## src/rtl/one_to_n_demux_stream.sv

```systemverilog
// One-to-N stream demultiplexer.
// Each input word is routed either to a single output channel or, as a
// broadcast, to every channel at once. Each channel has a one-entry
// holding register. A channel may be drained and refilled on the same edge.
// A broadcast is accepted only when every channel can take the word,
// so a broadcast never reaches only some of the channels.
module one_to_n_demux_stream #(
    parameter int WIDTH = 8,
    parameter int SEL_W = 2
) (
    input  logic                            clk,
    input  logic                            reset_n,
    input  logic [WIDTH-1:0]                in_data,
    input  logic [SEL_W-1:0]                in_sel,
    input  logic                            in_bcast,
    input  logic                            in_valid,
    output logic                            in_ready,
    output logic [(2**SEL_W)*WIDTH-1:0]     out_data,
    output logic [(2**SEL_W)-1:0]           out_valid,
    input  logic [(2**SEL_W)-1:0]           out_ready,
    output logic [15:0]                     xfer_count
);

    localparam int NUM_CH = 2**SEL_W;

    logic [NUM_CH-1:0][WIDTH-1:0] data_r;
    logic [NUM_CH-1:0]            full_r;
    logic [15:0]                  count_r;

    logic [NUM_CH-1:0]            free_s;
    logic [NUM_CH-1:0]            load_s;
    logic                         ready_s;
    logic                         accept_s;

    // A channel is free when it is empty or its consumer takes the word this cycle
    always_comb begin
        free_s = ~full_r | out_ready;
    end

    // Ready depends on every channel for a broadcast, else only on the selected one
    always_comb begin
        ready_s = 1'b0;
        if (in_bcast) begin
            ready_s = &free_s;
        end else begin
            ready_s = free_s[in_sel];
        end
    end

    // Decode which holding registers load on this edge
    always_comb begin
        load_s   = '0;
        accept_s = in_valid & ready_s;
        for (int k = 0; k < NUM_CH; k++) begin
            if (accept_s && (in_bcast || (in_sel == SEL_W'(k)))) begin
                load_s[k] = 1'b1;
            end else begin
                load_s[k] = 1'b0;
            end
        end
    end

    // Per-channel holding registers: a load wins over a drain; a drained word keeps its data
    always_ff @(posedge clk or negedge reset_n) begin
        if (!reset_n) begin
            data_r <= '0;
            full_r <= '0;
        end else begin
            for (int k = 0; k < NUM_CH; k++) begin
                if (load_s[k]) begin
                    data_r[k] <= in_data;
                    full_r[k] <= 1'b1;
                end else if (full_r[k] && out_ready[k]) begin
                    full_r[k] <= 1'b0;
                end else begin
                    full_r[k] <= full_r[k];
                end
            end
        end
    end

    // Count accepted input words; a broadcast counts once, and the count wraps
    always_ff @(posedge clk or negedge reset_n) begin
        if (!reset_n) begin
            count_r <= 16'd0;
        end else if (accept_s) begin
            count_r <= count_r + 16'd1;
        end else begin
            count_r <= count_r;
        end
    end

    assign in_ready   = ready_s;
    assign out_data   = data_r;
    assign out_valid  = full_r;
    assign xfer_count = count_r;

endmodule

```

## config.mk

```make
export PLATFORM = asap7
export DESIGN_NAME = one_to_n_demux_stream
export DESIGN_NICKNAME = d
export VERILOG_FILES = /design/src/rtl/one_to_n_demux_stream.sv
export SDC_FILE = /design/constraint.sdc
export NUM_CORES = 1
export LEC_CHECK = 0
export BUFFER_PORTS_ARGS = -buffer_cell BUFx2_ASAP7_75t_R
export CAP_MARGIN = 20
export CORE_MARGIN = 1.2
export CORE_UTILIZATION = 30
export CORNER = TC
export CTS_BUF_LIST = BUFx4_ASAP7_75t_R
export CTS_CLUSTER_DIAMETER = 30
export DETAILED_ROUTE_END_ITERATION = 12
export GPL_TIMING_DRIVEN = 1
export PLACE_DENSITY = 0.48
export SLEW_MARGIN = 30
export SYNTH_ARGS = -nofsm -noshare
export SYNTH_HDL_FRONTEND = slang
export SYNTH_SLANG_ARGS = --single-unit
```

## constraint.sdc

```tcl
# times in ps, capacitances in fF
create_clock -name clk -period 400 [get_ports clk]
set_clock_uncertainty 20 [all_clocks]
set_input_delay 80 -clock clk [delete_from_list [all_inputs] [get_ports clk]]
set_output_delay 80 -clock clk [all_outputs]
set_load 5 [all_outputs]
```

======== Word level (Yosys, flattened, before mapping) ========
Cells that the tools add are included.
storage, ports and cells
  register bits after elaboration ......... 52
  word-level logic and storage cells ...... 50
  input port bits ......................... 18
  output and inout port bits .............. 53
cells by class
  order comparisons ....................... 1
  $add $sub $neg .......................... 1
  equality and inequality tests ........... 3
  reduce and logical (&&, ||, !) cells .... 18
  multiplexer cells ....................... 15
  bitwise operators ....................... 3
operators by type and width
  operator                                                                       number
  16-bit by 1-bit adder with 16-bit output (second input constant)               1
  1-bit 2-to-1 mux                                                               14
  1-bit logical AND                                                              8
  2-bit nonzero test                                                             4
  2-bit equality test (second input constant)                                    2
  1-bit logical OR                                                               4
  4-bit inverter                                                                 1
  4-bit OR                                                                       1
  4-bit AND reduction                                                            1
  2-bit by 3-bit less-than comparator with 1-bit output (second input constant)  1
  1-bit binary-select mux with 2-bit select                                      1
  2-bit by 1-bit equality test with 1-bit output (second input constant)         1
  2-bit zero test                                                                1
  1-bit AND                                                                      1

======== Logic depth before layout (Yosys ltp) ========
Gate-level depths: netlist of the first run.
  depth after elaboration ................. 9
  gate-level depth with buffers ........... 9
  mapped depth without buffers ............ 6

======== Worst setup path before layout of the first run ========
OpenSTA, ideal clock, no wires.
  path kind ............................... flip-flop to flip-flop
  from .................................... register count_r[2] (netlist: xfer_count[2])
  to ...................................... register count_r[13] (netlist: xfer_count[13])
  path slack .............................. 71.6 ps
  required time ........................... 352.1 ps
  cell stages (with the launch flop) ...... 6
  library setup time ...................... 27.9 ps
  data arrival time ....................... 280.5 ps
  path buffers ............................ 0
  period minus slack after synthesis ...... 328.4 ps
  cell sequence ........................... DFFASRHQNx1 > OR5x1 > OR3x1 > OR4x1 > OR5x1 > XNOR2x1
between the ends
  longest elaborated chain between the ends .. 1
ends and longest elaborated chain
  what                                      line  text
  start: declaration                        28    logic [15:0] count_r;
  start signal: assignment                  87    count_r <= count_r + 16'd1;
  start signal: assignment                  89    count_r <= count_r;
  16-bit by 1-bit adder with 16-bit output  87
Every way passes these cells.
A chain may end at the register's enable or synchronous reset.

======== Final worst setup path of the first run ========
  from .................................... register full_r[3] (netlist: out_valid[3])
  to ...................................... output port in_ready
between the ends
  longest elaborated chain between the ends .. 5
  elaborated cells on any way between the ends .. 6
  those cells by class .................... mux (3); bitwise (2); reduce/logical (1)
ends and longest elaborated chain
  what                                       line  text
  start: declaration                         27    logic [NUM_CH-1:0] full_r;
  start signal: indexed assignment           76    full_r[k] <= full_r[k];
  4-bit inverter *                           37    free_s = ~full_r | out_ready;
  4-bit OR *                                 37
  1-bit binary-select mux with 2-bit select  46    ready_s = free_s[in_sel];
  1-bit 2-to-1 mux (implied by the code)     46
  1-bit 2-to-1 mux *                         43    if (in_bcast) begin
  end: declaration                           17    output logic in_ready,
Mark *: on every way between the ends. The rest lies on a longest branch, timed or not. The select of a mux whose other input is x is not followed.

==> flow_metrics.env, run 1 <==
export IMPL_status="completed"
export IMPL_ff2ff_path_depth=5
export IMPL_drtAntennaViolNets=0
export IMPL_ios=71
export IMPL_numPortBuffers=70
export IMPL_p_int_mw=0.324
export IMPL_wl_per_cell_um=1.70
export IMPL_insertion_delay_ps=59
export IMPL_busiest_layer="M2"
export IMPL_end_kind="output pin"
export IMPL_n_antenna_cell=0
export IMPL_finalPower_mw=0.554
export IMPL_routabilityCongestion=0.502
export IMPL_cts_sinks=52
export IMPL_ys_seq_area_share_pct=54.9
export IMPL_cp_start_kind="register"
export IMPL_core_sq_um=114
export IMPL_critPathArrivalTime_ps=287
export IMPL_m3_length_um=348
export IMPL_power_switching_mw=0.230
export IMPL_syn_to_final_growth_pct=30.4
export IMPL_slew_headroom_pct=73.6
export IMPL_r2r_slack_ps=57
export IMPL_crit_chain="OA21x2 -> AO32x1 -> BUFx3 -> AO22x1 -> BUFx2"
export IMPL_grt_use_m2_pct=12.3
export IMPL_rows=39
export IMPL_worst_slew_pin_slew_ps=84.6
export IMPL_fin_tns_setup_ps=0
export IMPL_fmaxAchievable_mhz=2580
export IMPL_crit_fanout=9
export IMPL_m4_length_um=69
export IMPL_synth_area_per_cell_sq_um=0.148
export IMPL_synth_async_reset_ratio_pct=100
export IMPL_postCtsHoldBufs=0
export IMPL_netlist_area_sq_um=35.9
export IMPL_drt_initial_drc_count=18
export IMPL_via_count=2463
export IMPL_slew_violations=0
export IMPL_power_density_mw_per_mm2=11800
export IMPL_worstPathRequired_ps=300
export IMPL_drc_errors=0
export IMPL_grt_first_pass_wirelength_mm=1.22
export IMPL_wl_m2_um=316
export IMPL_setup_viol=0
export IMPL_crit_path_max_incr_delay_ps=74
export IMPL_grt_pass1_vias=2350
export IMPL_dr_pass1_iters=2
export IMPL_cp_slowest_cell="DFFASRHQNx1"
export IMPL_hold_worst_slack_ps=1.11
export IMPL_regToRegEndpoint="xfer_count[13]"
export IMPL_gr_usage_all_layers_pct=5.34
export IMPL_maxCapViolations=0
export IMPL_yosysWarnings=1
export IMPL_power_frac_seq_pct=40.7
export IMPL_ir_drop_v=0.00362
export IMPL_clk_path_buf_depth=2
export IMPL_grt_max_degree=22
export IMPL_use_m4_pct=2.40
export IMPL_hold_path_class="input pin to async pin"
export IMPL_hpwl_um=588
export IMPL_tritoncts="built"
export IMPL_cts_root_buffer="BUFx4"
export IMPL_postCtsResizedCells=0
export IMPL_min_period_ps=387
export IMPL_path_class="register to output pin"
export IMPL_switching_share_pct=41.5
export IMPL_drive_above_1_share_pct=37.2
export IMPL_die_w_um=13.3
export IMPL_postCtsSetupRepairBufs=0
export IMPL_die_area_sq_um=178
export IMPL_use_m3_pct=9.83
export IMPL_via_per_inst=5.45
export IMPL_rsz0062_at_grt="no"
export IMPL_die_height_um=13.3
export IMPL_finalCritPeriodShare_pct=96.9
export IMPL_p_leak_nw=30.6
export IMPL_nets=391
export IMPL_syn_inst=243
export IMPL_initial_core_util_pct=31.4
export IMPL_htreeDepth=2
export IMPL_hold_violations=0
export IMPL_numCtsBuffers=5
export IMPL_clk_pin_slew_ps=31
export IMPL_r2r_start="xfer_count[1]"
export IMPL_combPwrFrac_pct=45.0
export IMPL_ys_types=23
export IMPL_synth_top_flop_cell="DFFASRHQNx1"
export IMPL_routed_wl_um=769
export IMPL_overflow=0
export IMPL_synth_seq_cells=52
export IMPL_clockPowerShare_pct=14.3
[worst max path at each step]
stage | start | end | slack (ps)
finish | out_valid[3] | in_ready | 13
global route | out_valid[3] | in_ready | 1
CTS | out_valid[3] | in_ready | 7
detailed placement | out_ready[3] | xfer_count[13] | 40
global placement | out_ready[2] | xfer_count[9] | 47
floorplan | xfer_count[2] | xfer_count[13] | 72
[cells in the final DEF (no fill, tap or decap), drive strengths merged]
master      n
AND3        9
OR4         7
DFFASRHQN  52
AND2        4
NOR2        4
XNOR2      15
OA22        1
OR3         5
INV        58
AO22        1
OA211       1
AO32        1
NAND2      28
OR5         2
OAI21       3
OR2         4
OA21       27
AO21       15
TIEHI      52
BUF        85
[flip-flops by register name, summed over array words and instances (netlist names)]
register    count
out_valid       4
out_data       32
xfer_count     16
[layer usage]
metal | vias to the layer above | part of all wire [%]
M1 | 955 | -
M2 | 1329 | 41
M3 | 139 | 45
M4 | 40 | 9.0
M5 | 0 | 4.4
M6 | 0 | 0
M7 | - | 0
[kinds of logic (layout without fill, tap and decap cells)]
logic type	after synthesis	count (layout)	synth area share, %
AOI/OAI and AO/OA	49	49	13.7
xor gates and xnor gates	15	15	6.82
buffers and inverters	63	143	8.60
DFF	52	52	54.9
other	1	52	0.122
and+or+nand+nor	63	63	15.9
[power groups by stage]
stage               logic [mW]  registers, mW  clock network (mW)
floorplan                0.185          0.225                   0
global placement         0.249          0.231                   0
detailed placement       0.251          0.230                   0
CTS                      0.252          0.226              0.0805
global route             0.262          0.229              0.0844
finish                   0.250          0.225              0.0790
[cell type report]
class,instances,area (sq um)
Fill cell,605,67.4
Inverter,55,2.41
Multi-Input combinational cell,127,13.1
Tie cell,52,2.27
Sequential cell,52,19.7
Timing Repair Buffer,80,6.36
Tap cell,78,2.27
Clock buffer,5,0.510
Clock inverter,3,0.233
[stage by stage]
stage               setup slack, ps  cells  util, %  instance area, sq um
global placement               46.9    440     39.8                  45.4
global route                   1.35    452     41.0                  46.8
floorplan                      71.6    294        -                  38.2
detailed placement             39.5    442     40.2                  45.9
finish                         12.6    452     41.0                  46.8
CTS                            6.96    450     40.8                  46.7
[critical path, delay by kind of cell (launching register included)]
family / cells / cell delay, ps
flops: 1 / 74
compound gates: 3 / 95
buf+inv: 2 / 57
[synthesized netlist by cell type (all sizes together), types with 2 or more instances]
| cell type | count | share of area [%] |
|---|---|---|
| NAND2 | 28 | 6.8 |
| OR3 | 5 | 1.2 |
| OR5 | 2 | 0.65 |
| NOR2 | 4 | 0.97 |
| AND3 | 9 | 2.2 |
| OR4 | 7 | 2.1 |
| XNOR2 | 15 | 6.8 |
| OAI21 | 3 | 0.97 |
| AO21 | 15 | 3.7 |
| OR2 | 4 | 0.97 |
| DFFASRHQN | 52 | 55 |
| INV | 55 | 6.7 |
| AND2 | 4 | 0.97 |
| OA21 | 27 | 7.7 |
| BUF | 8 | 1.9 |
No activity file was read; power rests on OpenSTA's default activity.
==> run 2, diff against run 1 <==
==> constraint.sdc (replaced) <==
# times in ps, capacitances in fF
create_clock -name clk -period 460 [get_ports clk]
set_clock_uncertainty 20 [all_clocks]
set_input_delay 92 -clock clk [delete_from_list [all_inputs] [get_ports clk]]
set_output_delay 92 -clock clk [all_outputs]
set_load 5 [all_outputs]
==> run 2 against run 1 <==
  * Sequential share of layout area increased by 0.36 points
  * Core utilization decreased by 0.34 points
  * Largest power group unchanged
  * Total power decreased by 14%
  * Highest routed layer unchanged
  * Count of clock-buffer cells in the layout unchanged
  * Wire length increased by 0.91%
  * First-iteration DRC count increased by 120%
  * Worst setup slack improved by 45 ps
  * Clock power decreased by 17%
  * Critical path depth unchanged
==> flow_metrics.env, run 2 (synthesized netlist as in run 1, its figures left out) <==
export IMPL_overflow=0
export IMPL_min_period_ps=402
export IMPL_hold_violations=0
export IMPL_final_cell_mix="BUFx2 (70), INVx1 (55), DFFASRHQNx1 (52), TIEHIx1 (52), NAND2x1 (28)"
export IMPL_hpwl_um=591
export IMPL_grt_pass1_vias=2365
export IMPL_postCtsSetupRepairBufs=0
export IMPL_drtAntennaViolNets=0
export IMPL_rsz0062_at_grt="no"
export IMPL_clk_path_buf_depth=2
export IMPL_via_per_inst=5.60
export IMPL_slew_violations=0
export IMPL_postCtsHoldBufs=0
export IMPL_routabilityCongestion=0.502
export IMPL_initial_core_util_pct=31.4
export IMPL_numCtsBuffers=5
export IMPL_largest_register_ff_count=32
export IMPL_postCtsResizedCells=0
export IMPL_numPortBuffers=70
export IMPL_rows=39
export IMPL_m3_length_um=363
export IMPL_tritoncts="built"
export IMPL_ir_drop_v=0.00401
export IMPL_drt_initial_drc_count=39
export IMPL_via_count=2514
export IMPL_path_class="register to output pin"
export IMPL_n_antenna_cell=0
export IMPL_grt_first_pass_wirelength_mm=1.25
export IMPL_m4_length_um=55
export IMPL_clk_pin_slew_ps=29
export IMPL_gr_usage_all_layers_pct=5.46
export IMPL_drive_above_1_share_pct=36.7
export IMPL_slew_headroom_pct=52.6
export IMPL_syn_to_final_growth_pct=29.3
export IMPL_placed_cells_incl_taps=441
export IMPL_htreeDepth=2
export IMPL_dr_pass1_iters=2
export IMPL_fill_cells=615
export IMPL_maxCapViolations=0
export IMPL_nets=388
export IMPL_insertion_delay_ps=59
export IMPL_cts_sinks=52
export IMPL_die_area_sq_um=178
export IMPL_core_sq_um=114
export IMPL_routed_wl_um=776
export IMPL_grt_max_degree=20
export IMPL_final_common_cell="BUFx2"
export IMPL_ios=71
export IMPL_fin_tns_setup_ps=0
export IMPL_die_w_um=13.3
export IMPL_setup_viol=0
export IMPL_cts_root_buffer="BUFx4"
export IMPL_drc_errors=0
export IMPL_die_height_um=13.3
export IMPL_worst_slew_pin_slew_ps=152
export IMPL_critPathArrivalTime_ps=290
export IMPL_hold_worst_slack_ps=19.0
export IMPL_power_density_mw_per_mm2=10300
export IMPL_crit_fanout=9
export IMPL_end_kind="output pin"
export IMPL_crit_path_max_incr_delay_ps=77
export IMPL_wl_m2_um=323
export IMPL_crit_chain="OA21x2 -> AO32x1 -> BUFx3 -> AO22x1 -> BUFx2"
export IMPL_status="completed"
export IMPL_finalCritPeriodShare_pct=87.4
export IMPL_cp_start_kind="register"
export IMPL_wl_per_cell_um=1.73
export IMPL_p_leak_nw=29.9
export IMPL_hold_path_class="input pin to async pin"
export IMPL_fmaxAchievable_mhz=2490
export IMPL_worstPathRequired_ps=348
export IMPL_fin_cells=449
export IMPL_cp_slowest_cell="DFFASRHQNx1"
-- run 2: cell types whose count changed in the layout (fill, tap and decap cells not counted) --
cell and change:
INVx3 +1, BUFx10 +1, INVx2 +1, BUFx3 -2, INVx4 -2, BUFx12 -1
BUFx6f -1
-- run 2: final timing paths --
check                        startpoint            end  slack (ps)  cells after the start
max                        out_valid[3]       in_ready          58                      5
min                             reset_n  xfer_count[8]          19                      1
max reg2reg                out_valid[3]  xfer_count[9]         111                      7
min reg2reg                out_valid[3]   out_valid[3]          43                      1
max in group asynchronous       reset_n   out_data[17]         303                      3
min in group clk           out_ready[3]   out_valid[3]          20                      2
-- run 2: routing by layer --
| layer | vias up | part of all wire [%] | GRT usage, % |
|---|---|---|---|
| M1 | 949 | - | - |
| M7 | - | 0 | 0 |
| M6 | 0 | 0 | 0 |
| M3 | 132 | 47 | 10.6 |
| M5 | 0 | 4.4 | 1.71 |
| M4 | 38 | 7.1 | 2.20 |
| M2 | 1395 | 42 | 12.3 |
-- run 2: critical path: cells and delay by family (launching register included) --
| family | cells | cell delay [ps] |
|---|---|---|
| compound gates | 3 | 95 |
| buf+inv | 2 | 57 |
| flops | 1 | 77 |
-- run 2: power breakdown --
| part | switching [mW] | leakage [nW] | total, mW | internal [mW] |
|---|---|---|---|---|
| registers | 0.0273 | 9.24 | 0.196 | 0.169 |
| clock network | 0.0434 | 0.776 | 0.0653 | 0.0219 |
| logic | 0.127 | 19.9 | 0.215 | 0.0888 |
| total | 0.197 | 29.9 | 0.477 | 0.279 |
-- run 2: area by class of cell --
class                      instances  area (sq um)  area share [%]
inverter                          55          2.41            5.18
clock inverter                     3         0.190           0.408
tap                               78          2.27            4.90
clock buffer                       5         0.510            1.10
tie                               52          2.27            4.90
sequential                        52          19.7            42.4
multi-input combinational        127          13.1            28.2
timing repair buffer              77          6.01            12.9
-- run 2: stage by stage --
stage	power, mW	setup WS (ps)	utilization (%)	instance area [sq um]
final	0.477	57.9	40.6	46.5
after global routing	0.497	48.7	40.6	46.5
after CTS	0.483	54.6	40.6	46.5
after detailed placement	0.418	74.3	40.0	45.8
after global placement	0.417	77.0	39.6	45.3
after floorplan	0.356	120	-	38.2
